$ cat src/rtl/avalon_bus_master.sv
// avalon_bus_master: single-word Avalon-MM initiator for the MIPS core load/store port.
// Optional stall timeout is compiled in by defining AVM_TIMEOUT_EN.
module avalon_bus_master #(
  parameter int READ_LATENCY   = 1,
  parameter int TIMEOUT_CYCLES = 256
) (
  input  logic        clk,
  input  logic        reset_n,
  input  logic        cpu_req,
  input  logic        cpu_we,
  input  logic [31:0] cpu_addr,
  input  logic [31:0] cpu_wdata,
  input  logic [3:0]  cpu_byteen,
  output logic        cpu_busy,
  output logic        cpu_done,
  output logic        cpu_err,
  output logic [31:0] cpu_rdata,
  output logic [31:0] address,
  output logic        read,
  output logic        write,
  output logic [31:0] writedata,
  output logic [3:0]  byteenable,
  input  logic [31:0] readdata,
  input  logic        waitrequest
);

  typedef enum logic [1:0] {IDLE, XFER, RLAT} state_t;

  state_t      state, state_next;
  logic [31:0] address_next, writedata_next, cpu_rdata_next;
  logic [3:0]  byteenable_next;
  logic        read_next, write_next;
  logic        cpu_busy_next, cpu_done_next, cpu_err_next;
  logic        timeout_hit;

  if (READ_LATENCY != 0 && READ_LATENCY != 1) begin : g_bad_latency
    $error("avalon_bus_master: READ_LATENCY must be 0 or 1");
  end
  if (TIMEOUT_CYCLES < 1 || TIMEOUT_CYCLES > 65535) begin : g_bad_timeout
    $error("avalon_bus_master: TIMEOUT_CYCLES must fit the 16-bit stall counter");
  end

`ifdef AVM_TIMEOUT_EN
  // The stall that brings the count to TIMEOUT_CYCLES is the one that aborts.
  localparam logic [15:0] STALL_LIMIT = 16'(TIMEOUT_CYCLES - 1);

  logic [15:0] stall_cnt, stall_cnt_next;

  assign timeout_hit = (state == XFER) && waitrequest && (stall_cnt == STALL_LIMIT);

  always_comb begin
    stall_cnt_next = stall_cnt;
    if (state == IDLE)
      stall_cnt_next = '0;
    else if (state == XFER && waitrequest)
      stall_cnt_next = stall_cnt + 16'd1;
  end

  always_ff @(posedge clk) begin
    if (!reset_n)
      stall_cnt <= '0;
    else
      stall_cnt <= stall_cnt_next;
  end
`else
  assign timeout_hit = 1'b0;
`endif

  always_ff @(posedge clk) begin
    if (!reset_n) begin
      state      <= IDLE;
      address    <= '0;
      writedata  <= '0;
      byteenable <= '0;
      read       <= 1'b0;
      write      <= 1'b0;
      cpu_busy   <= 1'b0;
      cpu_done   <= 1'b0;
      cpu_err    <= 1'b0;
      cpu_rdata  <= '0;
    end else begin
      state      <= state_next;
      address    <= address_next;
      writedata  <= writedata_next;
      byteenable <= byteenable_next;
      read       <= read_next;
      write      <= write_next;
      cpu_busy   <= cpu_busy_next;
      cpu_done   <= cpu_done_next;
      cpu_err    <= cpu_err_next;
      cpu_rdata  <= cpu_rdata_next;
    end
  end

  always_comb begin
    state_next = state;
    case (state)
      IDLE: begin
        if (cpu_req && cpu_addr[1:0] == 2'b00)
          state_next = XFER;
      end
      XFER: begin
        if (timeout_hit)
          state_next = IDLE;
        else if (!waitrequest)
          state_next = (read && READ_LATENCY == 1) ? RLAT : IDLE;
      end
      RLAT:    state_next = IDLE;
      default: state_next = IDLE;
    endcase
  end

  // Bus signals hold their values by default so they stay stable across stalls.
  always_comb begin
    address_next    = address;
    writedata_next  = writedata;
    byteenable_next = byteenable;
    read_next       = read;
    write_next      = write;
    cpu_busy_next   = cpu_busy;
    cpu_done_next   = 1'b0;
    cpu_err_next    = 1'b0;
    cpu_rdata_next  = cpu_rdata;
    case (state)
      IDLE: begin
        if (cpu_req) begin
          if (cpu_addr[1:0] != 2'b00) begin
            cpu_err_next = 1'b1;
          end else begin
            address_next    = cpu_addr;
            writedata_next  = cpu_wdata;
            byteenable_next = cpu_we ? cpu_byteen : 4'b1111;
            read_next       = !cpu_we;
            write_next      = cpu_we;
            cpu_busy_next   = 1'b1;
          end
        end
      end
      XFER: begin
        if (timeout_hit) begin
          read_next     = 1'b0;
          write_next    = 1'b0;
          cpu_busy_next = 1'b0;
          cpu_err_next  = 1'b1;
        end else if (!waitrequest) begin
          read_next  = 1'b0;
          write_next = 1'b0;
          if (write || READ_LATENCY == 0) begin
            cpu_busy_next = 1'b0;
            cpu_done_next = 1'b1;
            if (read)
              cpu_rdata_next = readdata;
          end
        end
      end
      RLAT: begin
        cpu_rdata_next = readdata;
        cpu_busy_next  = 1'b0;
        cpu_done_next  = 1'b1;
      end
      default: begin
        read_next     = 1'b0;
        write_next    = 1'b0;
        cpu_busy_next = 1'b0;
      end
    endcase
  end

endmodule
$ cat config.mk
export PLATFORM = asap7
export DESIGN_NAME = avalon_bus_master
export DESIGN_NICKNAME = d
export VERILOG_FILES = /design/src/rtl/avalon_bus_master.sv
export SDC_FILE = /design/constraint.sdc
export NUM_CORES = 1
export LEC_CHECK = 0
export BUFFER_PORTS_ARGS = -buffer_cell BUFx4_ASAP7_75t_R
export CORE_MARGIN = 1
export CORE_UTILIZATION = 44
export CORNER = BC
export CTS_BUF_LIST = BUFx4_ASAP7_75t_R BUFx8_ASAP7_75t_R BUFx16f_ASAP7_75t_R
export CTS_CLUSTER_SIZE = 24
export DETAILED_ROUTE_END_ITERATION = 16
export PLACE_DENSITY = 0.78
export REMOVE_ABC_BUFFERS = 1
export SETUP_SLACK_MARGIN = 15.0
export SLEW_MARGIN = 20
export SYNTH_ARGS = -nofsm -noshare
export SYNTH_HDL_FRONTEND = slang
export SYNTH_SLANG_ARGS = --single-unit
$ cat constraint.sdc
# times in ps, capacitances in fF
create_clock -name clk -period 160 [get_ports clk]
set_input_delay 32 -clock clk [delete_from_list [all_inputs] [get_ports clk]]
set_output_delay 32 -clock clk [all_outputs]
set_load 3 [all_outputs]
[Word level (Yosys, flattened, before mapping)]
Cells that the tools add are included.
Operators by class
  muxes and demuxes: 25
  bitwise gates (word level): 2
  reduce and logical (&&, ||, !) cells: 12
  equality and inequality tests: 8
Operators with widths (number)
  32-bit two-way mux: 3
  32-bit one-hot mux with 2 select lines: 1
  1-bit two-way mux: 12
  2-bit != test, second input constant: 6
  4-bit AND reduction: 3
  2-bit two-way mux: 3
  1-bit one-hot mux with 3 select lines: 2
  3-bit AND reduction: 2
  2-bit logical NOT: 2
  4-bit two-way mux: 1
  1-bit one-hot mux with 2 select lines: 2
  2-bit one-hot mux with 2 select lines: 1
  2-bit nonzero test: 2
  2-bit by 1-bit == test with 1-bit output, second input constant: 1
  2-bit == test, second input constant: 1
  1-bit NOT: 2
  2-bit AND reduction: 1
  1-bit logical AND: 1
  1-bit logical NOT: 1
Word-level totals
  register bits after elaboration: 107
  word-level logic and storage cells: 57
  input port bits: 105

[Logic depth before layout (Yosys ltp)]
  depth after elaboration: 4
  depth in mapped cells: 5
  gate-level depth less buffers: 4

[Worst setup path after synthesis]
OpenSTA, ideal clock, no wires.
  path type: reg2reg
  start: register state[1]
  end: register address[20]
  arrival: 143.1 ps
  stages on the path, launching flop included: 6
  data required time: 144.8 ps
  path buffers: 2
  setup time: 15.2 ps
  setup slack: 1.7 ps
  path through: DFFHQNx1 AND3x4 NAND2x2 BUFx3 BUFx3 OA211x2
On the way
  word-level cells in the longest chain between the ends: 2
Ends and longest elaborated chain
  start, declared: RTL line 29  | state_t state, state_next;
  start signal, assigned: RTL line 82  | state <= state_next;
  2-bit logical NOT: RTL line 124  | case (state)
  3-bit AND reduction (no source line)
  end signal, assigned: RTL line 83  | address <= address_next;
  end, declared: RTL line 18  | output logic [31:0] address,
No other way between the ends.
A chain may end at the register's enable or synchronous reset.

[Worst setup path in the final report]
  start: register read
  end: register cpu_rdata[14]
On the way
  word-level cells in the longest chain between the ends: 2
Ends and longest elaborated chain
  start, declared: RTL line 19  | output logic read,
  start signal, assigned: RTL line 86  | read <= read_next;
  2-bit != test (no source line)
  4-bit AND reduction (no source line)
  end signal, assigned: RTL line 91  | cpu_rdata <= cpu_rdata_next;
  end, declared: RTL line 17  | output logic [31:0] cpu_rdata,
No other way between the ends.

==> summary.md <==
| Metric | Value |
|---|---|
| Setup violation total in the final timing report | 57 |
| Seq/Total Area, Yosys | 52.6% |
| Logic depth of the worst setup path including buffers | 6 |
| Core Box Area | 131 µm² |
| Floorplan row count | 42 |
| M4 wire length | 241 µm |
| Share of the clock period used by the worst path | 102% |
| Clk Latency, worst-skew pair | 50 ps |
| Top area cells in the synthesized netlist | DFFHQNx1_ASAP7_75t_R 53%, OA211x2_ASAP7_75t_R 13%, AO21x1_ASAP7_75t_R 9.4% |
| Gpl congestion | 0.571 |
| Die Area | 185 µm² |
| Synth top area share | 52.6% |
| Violated checks | negative setup slack |
| Simple-Gate Fraction of Synth Area | 3.94% |
| Data arrival time of the critical path | 212 ps |
| Final count of pins violating max slew | 0 |
| Dominant combinational cell family by area after synthesis | compound AO/OA/AOI/OAI gates |
| CTS H-Tree Depth | 3 |
| Largest net degree at the start of global routing | 45 |
| CP required | 210 ps |
| Worst-case setup margin in the final layout | -2.56 ps |
| Post-Synthesis Cells | 447 |
| Critical path's largest stage delay | 43 ps |
| Synthesized area per cell | 0.133 µm² |
| Clock period minus worst slack | 163 ps |
| Number of global-route vias before repair | 5,133 |
| Routed length on M2 | 564 µm |
| P per Cell Area | 21,300 nW/µm² |
| Normalized max-slew margin | 84.6% |
| Vert. Die Dim | 13.6 µm |
| Post-synthesis instance area | 59.3 µm² |
| Crit-path max FO | 8 |
| Number of synthesis warnings | 1 |
| Wire length of the first global-routing pass | 2460 µm |
| Flops & latches, synth | 107 |
| HPWL after detailed placement | 1130 µm |
| Path class of the lowest-slack min-delay path | primary input to register |
| Number of cells on the worst reg-to-reg path | 6 |
| Async set-or-reset flop fraction in the synthesized netlist | 0% |
| R2r endpoint | cpu_rdata[14] |
| Filler instances | 596 |
| Most used standard cell by instance count after synthesis | INVx1_ASAP7_75t_R |
| Xor/xnor share of the synthesized area | 0% |
| Count of different cell masters after synthesis | 22 |
| IO Pins | 210 |
| Die span in x | 13.6 µm |
| Total GRT Usage | 10.5% |
| Initial core utilization | 45.2% |
| Complex-gate fraction of the synthesized area | 29.8% |
| Worst setup slack after placement | -1.50 ps |
| Final Power | 2050 µW |
| Number of hold violations in the final report | 0 |
| Slowest cell on the critical path | DFFHQNx1_ASAP7_75t_R |
| Cell count of the worst hold path | 2 |
| Leakage power total | 0.0701 µW |
| Wire length on M3 | 782 µm |
| Most used flip-flop cell after synthesis | DFFHQNx1_ASAP7_75t_R |
| Critical Path, Cell by Cell | INVx3 -> BUFx6f -> AND3x4 -> AOI211x1 -> BUFx3 -> AO32x1 |
| Signed area change from the synthesized netlist to the final layout | 62.1% |
| Max-cap violation count | 0 |
| Adder-cell area share of the yosys netlist | 0% |
| Buffers & Inverters on Critical Path | 3 |
| Maximum number of buffers from clock root to sink | 2 |
| DRC viols | 0 |
| Kind of end point of the critical path | register |
| Share of final-layout standard cells stronger than drive strength 1 | 57.5% |
| Total congestion overflow | 0 |
| Worst setup path class | register to register |
| Least-Margin Pin Slew | 49.4 ps |
| Antenna-violating nets left | 0 |
| CTS tree | built |
| FF-to-FF Start | read |
| Final layout net count | 865 |
| Critical Path Source Type | register |
| Layout Utilization | 73.3% |
| Clock tree skew after final layout | 3.37 ps |
| Post-detailed-route wirelength per cell | 1.98 µm |
| CTS Sinks | 107 |
| Via density per instance | 6.52 |
| Commonest cells in the synthesized netlist | 108 x INVx1_ASAP7_75t_R, 107 x DFFHQNx1_ASAP7_75t_R, 66 x OA211x2_ASAP7_75t_R |
| Worst-case register-to-register setup slack | -3 ps |
| Achievable clock frequency | 6150 MHz |
| Length of the first detailed-routing pass in iterations | 4 |
| Count of buffers inserted at the top-level ports | 209 |
| Status | complete, but fails checks |
| Worst min-delay path startpoint | cpu_addr[21] |
| Dominant delay contributor by cell family on the critical path | compound AO/OA/AOI/OAI gates |
| Number of buffers added by the clock tree synthesis step | 9 |
| Clk pin slew, worst setup/hold paths | 24 ps |
| Ant diodes | 0 |
| Total wire length after detailed routing | 1680 µm |
| Worst VDD drop | 0.00889 V |
| Cell type with the largest total area after synthesis | DFFHQNx1_ASAP7_75t_R |
| Vias | 5,537 |
| Number of violations reported at the end of detailed-routing iteration 0 | 116 |
| RSZ-0062 raised after global routing | true |
| Worst-case hold path end point | address[21] |
| Cell at the root of the clock tree | BUFx4_ASAP7_75t_R |
## layout by cell type (no fill, tap or decap), drive strengths merged
master	n
AO21	64
AOI211	1
AND4	1
OR3	5
OR2	1
AO32	34
AND2	2
OA21	2
BUF	351
NAND2	1
INV	117
NOR2	3
DFFHQN	107
OA211	66
OR4	1
AND3	9
## logic make-up (layout without fill, tap and decap cells)
family	after synthesis	in the layout
AOI/OAI and AO/OA	167	167
buffers and inverters	150	468
DFF	107	107
and+or+nand+nor	23	23
## cell type report
type | count | area, µm² | area share [%]
clock buffer | 10 | 1.09 | 1.14
clock inverter | 6 | 0.481 | 0.501
inverter | 111 | 4.99 | 5.19
multi-input combinational | 190 | 20.1 | 20.9
sequential | 107 | 31.2 | 32.5
tap | 84 | 2.45 | 2.55
timing repair buffer | 341 | 35.8 | 37.2
## flip-flops by register name (all words and copies together) (netlist names)
| signal | count |
|---|---|
| address | 32 |
| byteenable | 4 |
| cpu_busy | 1 |
| cpu_done | 1 |
| cpu_err | 1 |
| cpu_rdata | 32 |
| read | 1 |
| state | 2 |
| write | 1 |
| writedata | 32 |
## through the flow
| stage | std cells | area (µm²) | hold WS [ps] | TNS (ps) |
|---|---|---|---|---|
| 6_report | 849 | 96.1 | 5.12 | -59.6 |
| 5_1_grt | 849 | 96.1 | 1.36 | -408 |
| 3_3_place_gp | 723 | 82.4 | 40.4 | 0 |
| 2_1_floorplan | 408 | 56.1 | 32.0 | -11586 |
| 3_5_place_dp | 723 | 82.4 | 40.7 | -5.59 |
| 4_1_cts | 810 | 91.8 | 4.30 | 0 |
## metal layers
metal / track usage, % / vias to the layer above / part of all wire [%]
M7: 0 / - / 0
M6: 0 / 0 / 0
M5: 4.23 / 0 / 5.5
M4: 6.06 / 109 / 14
M3: 20.1 / 460 / 47
M2: 21.3 / 2828 / 34
M1: - / 2140 / -
## power by group
part	switching, µW	internal, µW	total (µW)
clock network	346	185	532
logic	175	285	460
registers	11.2	1050	1060
## worst max-delay path by stage
stage                startpoint       endpoint  slack (ps)
CTS                    state[1]  cpu_rdata[31]           3
finish                     read  cpu_rdata[14]          -3
global route           state[0]  writedata[29]          -8
global placement       state[0]     address[4]         0.4
floorplan           cpu_addr[0]  byteenable[0]        -153
detailed placement     state[1]   cpu_rdata[8]          -2
## timing repair
| item | CTS | global route |
|---|---|---|
| hold buffers | 34 | 0 |
| endpoints found under the hold margin | 34 | 0 |
| resized for setup | 116 | 28 |
| setup endpoints to repair | 203 | 207 |
| setup buffers | 35 | 33 |
| pin swaps | 3 | 30 |
| gates cloned | 2 | 6 |
No activity file was read; power rests on OpenSTA's default activity.
